===== src/rtl/regfile_pkg.sv =====
// Shared types and helpers for the register bank: sweep FSM states and address-width derivation.
package regfile_pkg;

  typedef enum logic [1:0] {
    IDLE,
    SWEEP,
    DONE
  } sweep_state_e;

  localparam int unsigned REGFILE_DATA_W = 32;

  function automatic int unsigned regfile_addr_w(input int unsigned num_regs);
    return (num_regs <= 2) ? 1 : $clog2(num_regs);
  endfunction

endpackage


===== src/rtl/regfile_sweep_fsm.sv =====
// Init-sweep sequencer: on request, steps a write pointer across every register, then pulses done.
module regfile_sweep_fsm
  import regfile_pkg::*;
#(
  parameter int unsigned NUM_REGS = 16,
  parameter int unsigned ADDR_W   = regfile_addr_w(NUM_REGS)
) (
  input  logic              clk,
  input  logic              rst,
  input  logic              init_req,
  output logic              sweep_we,
  output logic [ADDR_W-1:0] sweep_addr,
  output logic              init_busy,
  output logic              init_done
);

  localparam logic [ADDR_W-1:0] LAST_IDX = ADDR_W'(NUM_REGS - 1);

  sweep_state_e      state_q, state_d;
  logic [ADDR_W-1:0] cnt_q, cnt_d;

  always_ff @(posedge clk or posedge rst) begin
    if (rst) begin
      state_q <= IDLE;
      cnt_q   <= '0;
    end else begin
      state_q <= state_d;
      cnt_q   <= cnt_d;
    end
  end

  always_comb begin
    state_d   = state_q;
    cnt_d     = cnt_q;
    sweep_we  = 1'b0;
    init_done = 1'b0;
    unique case (state_q)
      IDLE: begin
        if (init_req) begin
          state_d = SWEEP;
          cnt_d   = '0;
        end
      end
      SWEEP: begin
        sweep_we = 1'b1;
        if (cnt_q == LAST_IDX) begin
          state_d = DONE;
          cnt_d   = '0;
        end else begin
          cnt_d = cnt_q + ADDR_W'(1);
        end
      end
      DONE: begin
        init_done = 1'b1;
        state_d   = IDLE;
      end
      default: state_d = IDLE;
    endcase
  end

  assign sweep_addr = cnt_q;
  assign init_busy  = (state_q != IDLE);

endmodule


===== src/rtl/reg_file_bank.sv =====
// Register bank: one write port, two registered read ports with write bypass, hardware init sweep.
// Optional REGFILE_R0_ZERO_EN hardwires register 0 to zero.
module reg_file_bank
  import regfile_pkg::*;
#(
  parameter int unsigned       DATA_W   = REGFILE_DATA_W,
  parameter int unsigned       NUM_REGS = 16,
  parameter int unsigned       ADDR_W   = regfile_addr_w(NUM_REGS),
  parameter logic [DATA_W-1:0] INIT_VAL = '0
) (
  input  logic              clk,
  input  logic              clr,
  input  logic              wr_en,
  input  logic [ADDR_W-1:0] wr_addr,
  input  logic [DATA_W-1:0] wr_data,
  output logic              wr_err,
  input  logic [ADDR_W-1:0] rd_addr_a,
  output logic [DATA_W-1:0] rd_data_a,
  input  logic [ADDR_W-1:0] rd_addr_b,
  output logic [DATA_W-1:0] rd_data_b,
  input  logic              init_req,
  output logic              init_busy,
  output logic              init_done
);

`ifdef REGFILE_R0_ZERO_EN
  localparam bit R0_ZERO = 1'b1;
`else
  localparam bit R0_ZERO = 1'b0;
`endif

  localparam logic [ADDR_W:0] REG_COUNT = (ADDR_W + 1)'(NUM_REGS);

  logic [DATA_W-1:0] regs_q [NUM_REGS];
  logic [DATA_W-1:0] regs_d [NUM_REGS];
  logic [DATA_W-1:0] rd_data_a_q, rd_data_a_d;
  logic [DATA_W-1:0] rd_data_b_q, rd_data_b_d;
  logic              wr_err_q, wr_err_d;

  logic              sweep_we;
  logic [ADDR_W-1:0] sweep_addr;
  logic              wr_addr_ok, rd_a_ok, rd_b_ok;
  logic              commit_we;
  logic [ADDR_W-1:0] commit_addr;
  logic [DATA_W-1:0] commit_data;

  regfile_sweep_fsm #(
    .NUM_REGS (NUM_REGS),
    .ADDR_W   (ADDR_W)
  ) u_sweep (
    .clk        (clk),
    .rst        (clr),
    .init_req   (init_req),
    .sweep_we   (sweep_we),
    .sweep_addr (sweep_addr),
    .init_busy  (init_busy),
    .init_done  (init_done)
  );

  assign wr_addr_ok = ({1'b0, wr_addr} < REG_COUNT);
  assign rd_a_ok    = ({1'b0, rd_addr_a} < REG_COUNT) && !(R0_ZERO && rd_addr_a == '0);
  assign rd_b_ok    = ({1'b0, rd_addr_b} < REG_COUNT) && !(R0_ZERO && rd_addr_b == '0);

  // Sweep owns the write port; user writes only land while idle.
  always_comb begin
    commit_we   = 1'b0;
    commit_addr = wr_addr;
    commit_data = wr_data;
    if (sweep_we) begin
      commit_we   = 1'b1;
      commit_addr = sweep_addr;
      commit_data = INIT_VAL;
    end else if (wr_en && !init_busy && wr_addr_ok) begin
      commit_we = 1'b1;
    end
    if (R0_ZERO && commit_addr == '0) begin
      commit_we = 1'b0;
    end
  end

  always_comb begin
    regs_d = regs_q;
    if (commit_we) begin
      regs_d[commit_addr] = commit_data;
    end

    rd_data_a_d = '0;
    if (commit_we && commit_addr == rd_addr_a) begin
      rd_data_a_d = commit_data;
    end else if (rd_a_ok) begin
      rd_data_a_d = regs_q[rd_addr_a];
    end

    rd_data_b_d = '0;
    if (commit_we && commit_addr == rd_addr_b) begin
      rd_data_b_d = commit_data;
    end else if (rd_b_ok) begin
      rd_data_b_d = regs_q[rd_addr_b];
    end

    wr_err_d = wr_en && (init_busy || !wr_addr_ok);
  end

  always_ff @(posedge clk or posedge clr) begin
    if (clr) begin
      regs_q      <= '{default: '0};
      rd_data_a_q <= '0;
      rd_data_b_q <= '0;
      wr_err_q    <= 1'b0;
    end else begin
      regs_q      <= regs_d;
      rd_data_a_q <= rd_data_a_d;
      rd_data_b_q <= rd_data_b_d;
      wr_err_q    <= wr_err_d;
    end
  end

  assign rd_data_a = rd_data_a_q;
  assign rd_data_b = rd_data_b_q;
  assign wr_err    = wr_err_q;

endmodule


===== config.mk =====
export PLATFORM = ihp-sg13g2
export DESIGN_NAME = reg_file_bank
export DESIGN_NICKNAME = d
export VERILOG_FILES = /design/src/rtl/regfile_pkg.sv /design/src/rtl/regfile_sweep_fsm.sv /design/src/rtl/reg_file_bank.sv
export SDC_FILE = /design/constraint.sdc
export NUM_CORES = 1
export LEC_CHECK = 0
export BUFFER_PORTS_ARGS = -buffer_cell sg13g2_buf_1
export CAP_MARGIN = 20
export CORE_UTILIZATION = 50
export CTS_CLUSTER_DIAMETER = 120
export DETAILED_ROUTE_END_ITERATION = 10
export GPL_TIMING_DRIVEN = 0
export PLACE_DENSITY = 0.78
export SYNTH_ARGS = -nofsm -noshare
export SYNTH_HDL_FRONTEND = slang
export SYNTH_HIERARCHICAL = 1
export SYNTH_SLANG_ARGS = --single-unit

===== constraint.sdc =====
create_clock -name clk -period 31.2 [get_ports clk]
set_input_delay 6.24 -clock clk [delete_from_list [all_inputs] [get_ports clk]]
set_output_delay 6.24 -clock clk [all_outputs]
set_load 0.005 [all_outputs]

===== ihp-sg13g2_excerpts/config.mk =====
# Some lines of ihp-sg13g2/config.mk
# A value set with ?= is a default, which the design's own settings replace.
export DONT_USE_CELLS += \
sg13g2_lgcp_1 \
sg13g2_sighold \
sg13g2_slgcp_1 \
sg13g2_dfrbp_2
export IO_PLACER_V ?= Metal2
export IO_PLACER_H ?= Metal3
export CORE_MARGIN ?= 17.5
export PLACE_DENSITY ?= 0.65
export MIN_ROUTING_LAYER    ?= Metal2
export MAX_ROUTING_LAYER    ?= Metal5

===== ihp-sg13g2_excerpts/tech.lef =====
# Some lines of ihp-sg13g2/lef/sg13g2_tech.lef
LAYER Metal1
  TYPE ROUTING ;
  DIRECTION HORIZONTAL ;
  PITCH 0.42 ;
  WIDTH 0.16 ;
END Metal1
LAYER Metal2
  TYPE ROUTING ;
  DIRECTION VERTICAL ;
  PITCH 0.48 ;
  WIDTH 0.20 ;
END Metal2
LAYER Metal3
  TYPE ROUTING ;
  DIRECTION HORIZONTAL ;
  PITCH 0.42 ;
  WIDTH 0.20 ;
END Metal3
LAYER Metal4
  TYPE ROUTING ;
  DIRECTION VERTICAL ;
  PITCH 0.48 ;
  WIDTH 0.20 ;
END Metal4
LAYER Metal5
  TYPE ROUTING ;
  DIRECTION HORIZONTAL ;
  PITCH 0.42 ;
  WIDTH 0.20 ;
END Metal5
# Some lines of ihp-sg13g2/lef/sg13g2_stdcell.lef
SITE CoreSite
  CLASS CORE ;
  SIZE 0.48 BY 3.78 ;
END CoreSite

===== ihp-sg13g2_excerpts/setRC.tcl =====
# Some lines of ihp-sg13g2/setRC.tcl
# Resistance in kohm and capacitance in pF, per um of wire. Final timing uses extracted values instead.
set_layer_rc -layer Metal2 -resistance 2.53519E-03 -capacitance 1.69121E-04
set_layer_rc -layer Metal3 -resistance 1.54329E-03 -capacitance 1.82832E-04
set_layer_rc -layer Metal4 -resistance 6.31424E-04 -capacitance 1.66454E-04
set_layer_rc -layer Metal5 -resistance 6.84051E-04 -capacitance 8.57431E-05
set_wire_rc -signal -resistance 2.07259E-03 -capacitance 1.73072E-04
set_wire_rc -clock -resistance 2.48603E-03 -capacitance 1.44812E-04

===== ihp-sg13g2_excerpts/cells.lib =====
/* Excerpt of the cell library that the flow read, with its values unchanged. Cells: for some kinds
   of gate, the type with the most total area after synthesis. Some cells of the worst setup path
   after synthesis are included. Delay tables are given for some arcs of that path, cut to the rows
   and columns near its slews and loads. Where several tables fit an arc's edges, the slowest sets
   its delay; tables that set no delay on this path are left out. Everything else is left out. */
/* ihp-sg13g2/lib/sg13g2_stdcell_typ_1p20V_25C.lib */
library (sg13g2_stdcell_typ_1p20V_25C) {
  delay_model : table_lookup;
  capacitive_load_unit (1,pf);
  leakage_power_unit : "1pW";
  time_unit : "1ns";
  voltage_unit : "1V";
  input_threshold_pct_fall : 50;
  input_threshold_pct_rise : 50;
  nom_temperature : 25;
  nom_voltage : 1.2;
  output_threshold_pct_fall : 50;
  output_threshold_pct_rise : 50;
  slew_lower_threshold_pct_fall : 20;
  slew_lower_threshold_pct_rise : 20;
  slew_upper_threshold_pct_fall : 80;
  slew_upper_threshold_pct_rise : 80;
  operating_conditions (sg13g2_stdcell_typ_1p20V_25C) {
    process : 1;
    temperature : 25;
    voltage : 1.2;
  }
  lu_table_template (TIMING_DELAY_7x7ds1) {
    variable_1 : input_net_transition;
    variable_2 : total_output_net_capacitance;
  }
  cell (sg13g2_buf_4) {
    area : 14.5152;
    pin (X) {
      direction : "output";
      function : "A";
      timing () {
        related_pin : "A";
        timing_sense : positive_unate;
        timing_type : combinational;
        cell_rise (TIMING_DELAY_7x7ds1) {
          index_1 ("0.0186, 0.0966, 0.174");
          index_2 ("0.001, 0.0936");
          values ( \
            "0.0708627, 0.146472", \
            "0.112562, 0.189354", \
            "0.142069, 0.221334" \
          );
        }
      }
    }
    pin (A) {
      direction : "input";
      capacitance : 0.00370215;
    }
  }
  cell (sg13g2_dfrbpq_1) {
    area : 48.9888;
    cell_leakage_power : 510.516;
    pin (Q) {
      direction : "output";
      function : "IQ";
    }
    pin (CLK) {
      direction : "input";
      capacitance : 0.00276968;
    }
    pin (D) {
      direction : "input";
      capacitance : 0.00141962;
    }
    pin (RESET_B) {
      direction : "input";
      capacitance : 0.00508666;
    }
    ff (IQ,IQN) {
      clear : "RESET_B'";
      clocked_on : "CLK";
      next_state : "D";
    }
  }
  cell (sg13g2_mux2_1) {
    area : 18.144;
    pin (X) {
      direction : "output";
      function : "(!S*A0)+(S*A1)";
      timing () {
        related_pin : "S";
        timing_sense : negative_unate;
        timing_type : combinational;
        when : "(A0 * !A1)";
        cell_fall (TIMING_DELAY_7x7ds1) {
          index_1 ("0.0186, 0.0966, 0.174");
          index_2 ("0.001, 0.0234, 0.039");
          values ( \
            "0.138607, 0.204684, 0.240811", \
            "0.171992, 0.237997, 0.274246", \
            "0.193266, 0.259153, 0.295551" \
          );
        }
      }
    }
    pin (A0) {
      direction : "input";
      capacitance : 0.00278055;
    }
    pin (A1) {
      direction : "input";
      capacitance : 0.00288461;
    }
    pin (S) {
      direction : "input";
      capacitance : 0.00505031;
    }
  }
  cell (sg13g2_mux4_1) {
    area : 38.1024;
    cell_leakage_power : 464.975;
    pin (X) {
      direction : "output";
      function : "(A0*(!S0*!S1))+(A1*(S0*!S1))+(A2*(!S0*S1))+(A3*(S0*S1))";
    }
    pin (A0) {
      direction : "input";
      capacitance : 0.0027824;
    }
    pin (A1) {
      direction : "input";
      capacitance : 0.00275974;
    }
    pin (A2) {
      direction : "input";
      capacitance : 0.00278105;
    }
    pin (A3) {
      direction : "input";
      capacitance : 0.00284281;
    }
    pin (S0) {
      direction : "input";
      capacitance : 0.00824878;
    }
    pin (S1) {
      direction : "input";
      capacitance : 0.00501805;
    }
  }
  cell (sg13g2_nor4_2) {
    area : 21.7728;
    pin (Y) {
      direction : "output";
      function : "!(A+B+C+D)";
      timing () {
        related_pin : "B";
        timing_sense : negative_unate;
        timing_type : combinational;
        cell_rise (TIMING_DELAY_7x7ds1) {
          index_1 ("0.0186, 0.0966");
          index_2 ("0.001, 0.0468, 0.078");
          values ( \
            "0.106402, 0.381209, 0.565723", \
            "0.131772, 0.407908, 0.592791" \
          );
        }
      }
    }
    pin (A) {
      direction : "input";
      capacitance : 0.00575888;
    }
    pin (B) {
      direction : "input";
      capacitance : 0.00571716;
    }
    pin (C) {
      direction : "input";
      capacitance : 0.00567206;
    }
    pin (D) {
      direction : "input";
      capacitance : 0.00553397;
    }
  }
  cell (sg13g2_o21ai_1) {
    area : 9.072;
    cell_leakage_power : 126.64;
    pin (Y) {
      direction : "output";
      function : "!((A1+A2)*B1)";
    }
    pin (A1) {
      direction : "input";
      capacitance : 0.00337155;
    }
    pin (A2) {
      direction : "input";
      capacitance : 0.0033406;
    }
    pin (B1) {
      direction : "input";
      capacitance : 0.00320963;
    }
  }
  cell (sg13g2_xnor2_1) {
    area : 14.5152;
    pin (Y) {
      direction : "output";
      function : "!(A^B)";
      timing () {
        related_pin : "B";
        timing_sense : non_unate;
        timing_type : combinational;
        cell_fall (TIMING_DELAY_7x7ds1) {
          index_1 ("0.0186, 0.0966");
          index_2 ("0.001, 0.0234, 0.039");
          values ( \
            "0.0417193, 0.137047, 0.201079", \
            "0.0675306, 0.173567, 0.238452" \
          );
        }
      }
    }
    pin (A) {
      direction : "input";
      capacitance : 0.00562179;
    }
    pin (B) {
      direction : "input";
      capacitance : 0.00508831;
    }
  }
}

# ---- Cells and area after synthesis, for the excerpt's cell types
# cell_type count total_area_um2
set synth_cells_by_type {}
lappend synth_cells_by_type {dfrbpq_1 583 28560.5}
lappend synth_cells_by_type {mux4_1 253 9639.9}
lappend synth_cells_by_type {o21ai_1 533 4835.4}
lappend synth_cells_by_type {mux2_1 68 1233.8}
lappend synth_cells_by_type {buf_4 32 464.5}
lappend synth_cells_by_type {xnor2_1 6 87.1}
lappend synth_cells_by_type {nor4_2 2 43.5}
lappend synth_cells_by_type {{other types (23)} 1135 12420.3}
lappend synth_cells_by_type {total 2612 57285.0}

# ---- Slew, load and delay along the worst setup path after synthesis
# Ideal clock, no wire load.
dict set report synth_path_start {
  kind {input port to flip-flop}
  port_arrival_ns 6.2400
}
# cell_type arc edge_in_out input_transition_ns load_pF arc_delay_ns t_out_ns
set synth_path_arcs {}
lappend synth_path_arcs {nor2b_2 {B_N -> Y} {fall -> fall} 0.0000 0.0054 0.0670 6.3070}
lappend synth_path_arcs {a21oi_1 {B1 -> Y} {fall -> rise} 0.0259 0.0039 0.0639 6.3709}
lappend synth_path_arcs {buf_4 {A -> X} {rise -> rise} 0.0635 0.0339 0.1220 6.4929}
lappend synth_path_arcs {xnor2_1 {B -> Y} {rise -> fall} 0.0518 0.0057 0.0738 6.5667}
lappend synth_path_arcs {nor4_2 {B -> Y} {fall -> rise} 0.0553 0.0039 0.1355 6.7022}
lappend synth_path_arcs {buf_4 {A -> X} {rise -> rise} 0.0991 0.0363 0.1428 6.8451}
lappend synth_path_arcs {buf_8 {A -> X} {rise -> rise} 0.0551 0.0510 0.0933 6.9383}
lappend synth_path_arcs {mux2_1 {S -> X} {rise -> fall} 0.0399 0.0014 0.1490 7.0874}
dict set report synth_path_end {
  arrival_ns 7.0874
  required_time_ns 31.0782
  path_slack_ns 23.9908
}

==> results.yml <==
critical_path:
  cp.arrival_ns: 8.82
  r2r-start: "u_sweep/state_q[1]$_DFFE_PP0P_"
  reg2reg_slack_ns: 27.73
  cpLargestDelayFamily: "buffers and inverters"
  cp.required_ns: 31.42
  crit_chain: "buf_4 -> buf_1 -> buf_4 -> buf_1 -> buf_2 -> buf_1 -> mux4_1 -> a22oi_1 -> nand2_1 -> mux2_1"
  max_stage_delay_ns: 0.57
  worstSetupPathType: "input port to flip-flop"
  cp.buffers_inverters: 6
  worst_r2r_endpoint: "rd_data_b[30]$_DFF_PP0_"
  cp_num_cells: 10
  path_max_fanout: 8
  rr_worst_depth: 16
  path_common_cell: "buf_1"
  critical_path.slowest_cell: "buf_1"
  cp-start-kind: "input port"
  cp-end-kind: "flip-flop"
timing:
  clock_skew_ns: 0.0168
  tightest_slew_ns: 0.781
  fin_hold_ws_ns: 0.295
  setup_violations: 0
  setup_tns_ns: 0
  finalHoldViolations: 0
  drv_fanout: 1
  fmax_ghz: 0.116
  min_period_ns: 8.60
  rsz0062_at_grt: "false"
  max-slew-margin-rel_pct: 68.9
  drv_slew: 0
  min_period_over_period_pct: 27.6
clock_network:
  cts_buffers: 91
  clockRootBuffer: "buf_16"
  clock_latency_ns: 0.35
  cts_setup_buffers: 0
  htree_levels: 4
  path_clk_slew_ns: 0.02
  cts_tree: "done"
  cts_hold_buf: 0
  ctsResizeCount: 0
  clockBufferDepth: 3
  cts_sinks: 583
job:
  drv_cap: 0
global_route:
  grt_pass1_wl_um: 259000
  overflow: 0
  grt_start_max_net_pins: 17
  antenna_found_initial: 0
  first_global_vias: 25700
  track_usage_pct: 17.6
route:
  vias: 27600
  drt_iter0_markers: 3691
  wire_per_inst_um: 60.6
  metal3_length_um: 81600
  wl_metal2_um: 72800
  wl_metal4_um: 31800
  drc_errors: 0
  totalWireLength_um: 192000
  viasPerCell: 8.70
  top_layer: "Metal5"
  postRouteAntennaNets: 0
  firstDrtPassIters: 6
power:
  vdd_drop_max_mv: 1.09
  power_mw: 3.16
  seq_power_share_pct: 48.1
  p_leak_nw: 3580
  swShare_pct: 28.3
  switching_power_mw: 0.893
  powerDensity_nw_per_um2: 48.6
  clkPwrFrac_pct: 22.1
  p_int_mw: 2.26
  comb_power_share_pct: 29.8
min_path:
  whs_path_depth: 2
  whs_endpoint: "regs_q[121]$_DFFE_PP0P_"
  min_from: "regs_q[121]$_DFFE_PP0P_"
  hp-class: "flip-flop to flip-flop"
layout:
  regArea_um2: 28600
  nNetsFinal: 3208
  finalNonFillerCells: 3169
  fillers: 5482
  multiInputGateArea_um2: 23100
  drive_gt1_share_pct: 13.8
  areaGrowthSynthToFinish_pct: 13.6
floorplan:
  core_um2: 114000
  pin_count: 115
  taps: 0
  placementRows: 89
  initial_utilization_pct: 50.4
  die_x_um: 373
  chipHeight_um: 373
  dieArea_um2: 139000
place:
  gp_congestion: 0.531
  io_buffers: 106
  dp_hpwl_um: 148000
  dp_cells: 3067
logic_synthesis:
  syn_area_per_cell_um2: 21.9
  yosys.area.top_type: "dfrbpq_1"
  yosys-top-cells-area: "dfrbpq_1 (50%), mux4_1 (17%), o21ai_1 (8.4%)"
  synth-seq-area-share_pct: 49.9
  yosys.cell_count.top_type: "dfrbpq_1"
  synth_top_area_share_pct: 49.9
  syn_area_um2: 57300
  yosysWarnings: 4
  syn_nets: 2660
  ys.flop_type: "dfrbpq_1"
  synth_cell_type_count: 30
  ys_top_cells_by_count: "dfrbpq_1 (583), o21ai_1 (533), nand2_1 (518), mux4_1 (253), a22oi_1 (124)"
  netlist_instances: 2612
  synth.ff_latch_count: 583
outcome:
  failed_checks: "fanout limit"
  status: "finished, violations left"
==> layout by cell type (no fill, tap or decap), types with 2 or more instances in the layout <==
master / count
nand3_1: 28
mux4_1: 253
buf_1: 485
buf_16: 148
nor4_2: 2
nor2b_1: 48
mux2_1: 68
or2_1: 3
buf_8: 66
nand2_2: 63
nand2b_1: 40
a21oi_1: 4
dfrbpq_1: 583
and2_1: 7
xnor2_1: 6
xor2_1: 4
buf_4: 32
or2_2: 2
nand2_1: 518
nor2_1: 12
antennanp: 3
nand3b_1: 2
o21ai_1: 533
a21o_1: 2
inv_1: 6
a22oi_1: 124
buf_2: 122
==> worst max-delay path by stage <==
stage            startpoint                       to  slack [ns]
6_report       rd_addr_b[1]  rd_data_b[31]$_DFF_PP0_       22.60
5_1_grt        rd_addr_b[1]  rd_data_b[31]$_DFF_PP0_       22.66
4_1_cts        rd_addr_b[1]  rd_data_b[31]$_DFF_PP0_       22.74
3_5_place_dp   rd_addr_b[1]  rd_data_b[31]$_DFF_PP0_       22.36
3_3_place_gp            clr  regs_q[174]$_DFFE_PP0P_       11.85
2_1_floorplan           clr   rd_data_a[0]$_DFF_PP0_       15.07
==> worst min-delay path, cell delays in order, from the launching register on <==
cell	delay [ns]
dfrbpq_1	0.19
nand2_2	0.03
o21ai_1	0.04
==> flip-flops by register name (all words and copies together) (netlist names) <==
signal	cells
u_sweep/state_q	2
wr_err	1
rd_data_a	32
rd_data_b	32
regs_q	512
u_sweep/sweep_addr	4
==> logic make-up (layout without fill, tap and decap cells) <==
logic type / Yosys count / after routing / synth area share [%]
simple gates: 729 / 729 / 10.2
compound gates: 663 / 663 / 10.9
flops: 583 / 583 / 49.9
mux: 321 / 321 / 19.0
buf+inv: 306 / 860 / 9.86
xor+xnor: 10 / 10 / 0.253
other cells: 0 / 3 / 0
==> through the flow <==
stage	utilization (%)	instance area, um2	worst slack [ns]
2_1_floorplan	-	57300	15.07
3_3_place_gp	51.1	58100	11.85
3_5_place_dp	53.3	60600	22.36
4_1_cts	57.2	65000	22.74
5_1_grt	57.2	65000	22.66
6_report	57.2	65100	22.60
==> layer usage <==
metal	up-vias	GRT usage, %
Metal1	11300	-
Metal2	13200	36.9
Metal3	2770	27.4
Metal4	356	5.99
Metal5	-	1.24
==> power groups by stage <==
stage	combinational [mW]	sequential (mW)	clock, mW
global route	0.979	1.53	0.714
detailed placement	0.906	1.52	0
CTS	0.915	1.51	0.686
floorplan	0.581	1.51	0
finish	0.943	1.52	0.698
global placement	0.802	1.55	0
==> cell type report <==
class / count / area share [%]
Sequential cell: 583 / 43.9
Timing Repair Buffer: 455 / 5.08
Clock inverter: 1 / 0.0167
Multi-Input combinational cell: 1723 / 35.5
Clock buffer: 98 / 6.83
Antenna cell: 3 / 0.0251
Inverter: 6 / 0.0502
Buffer: 300 / 8.63
Note: power is estimated with default switching activity, not from simulation.
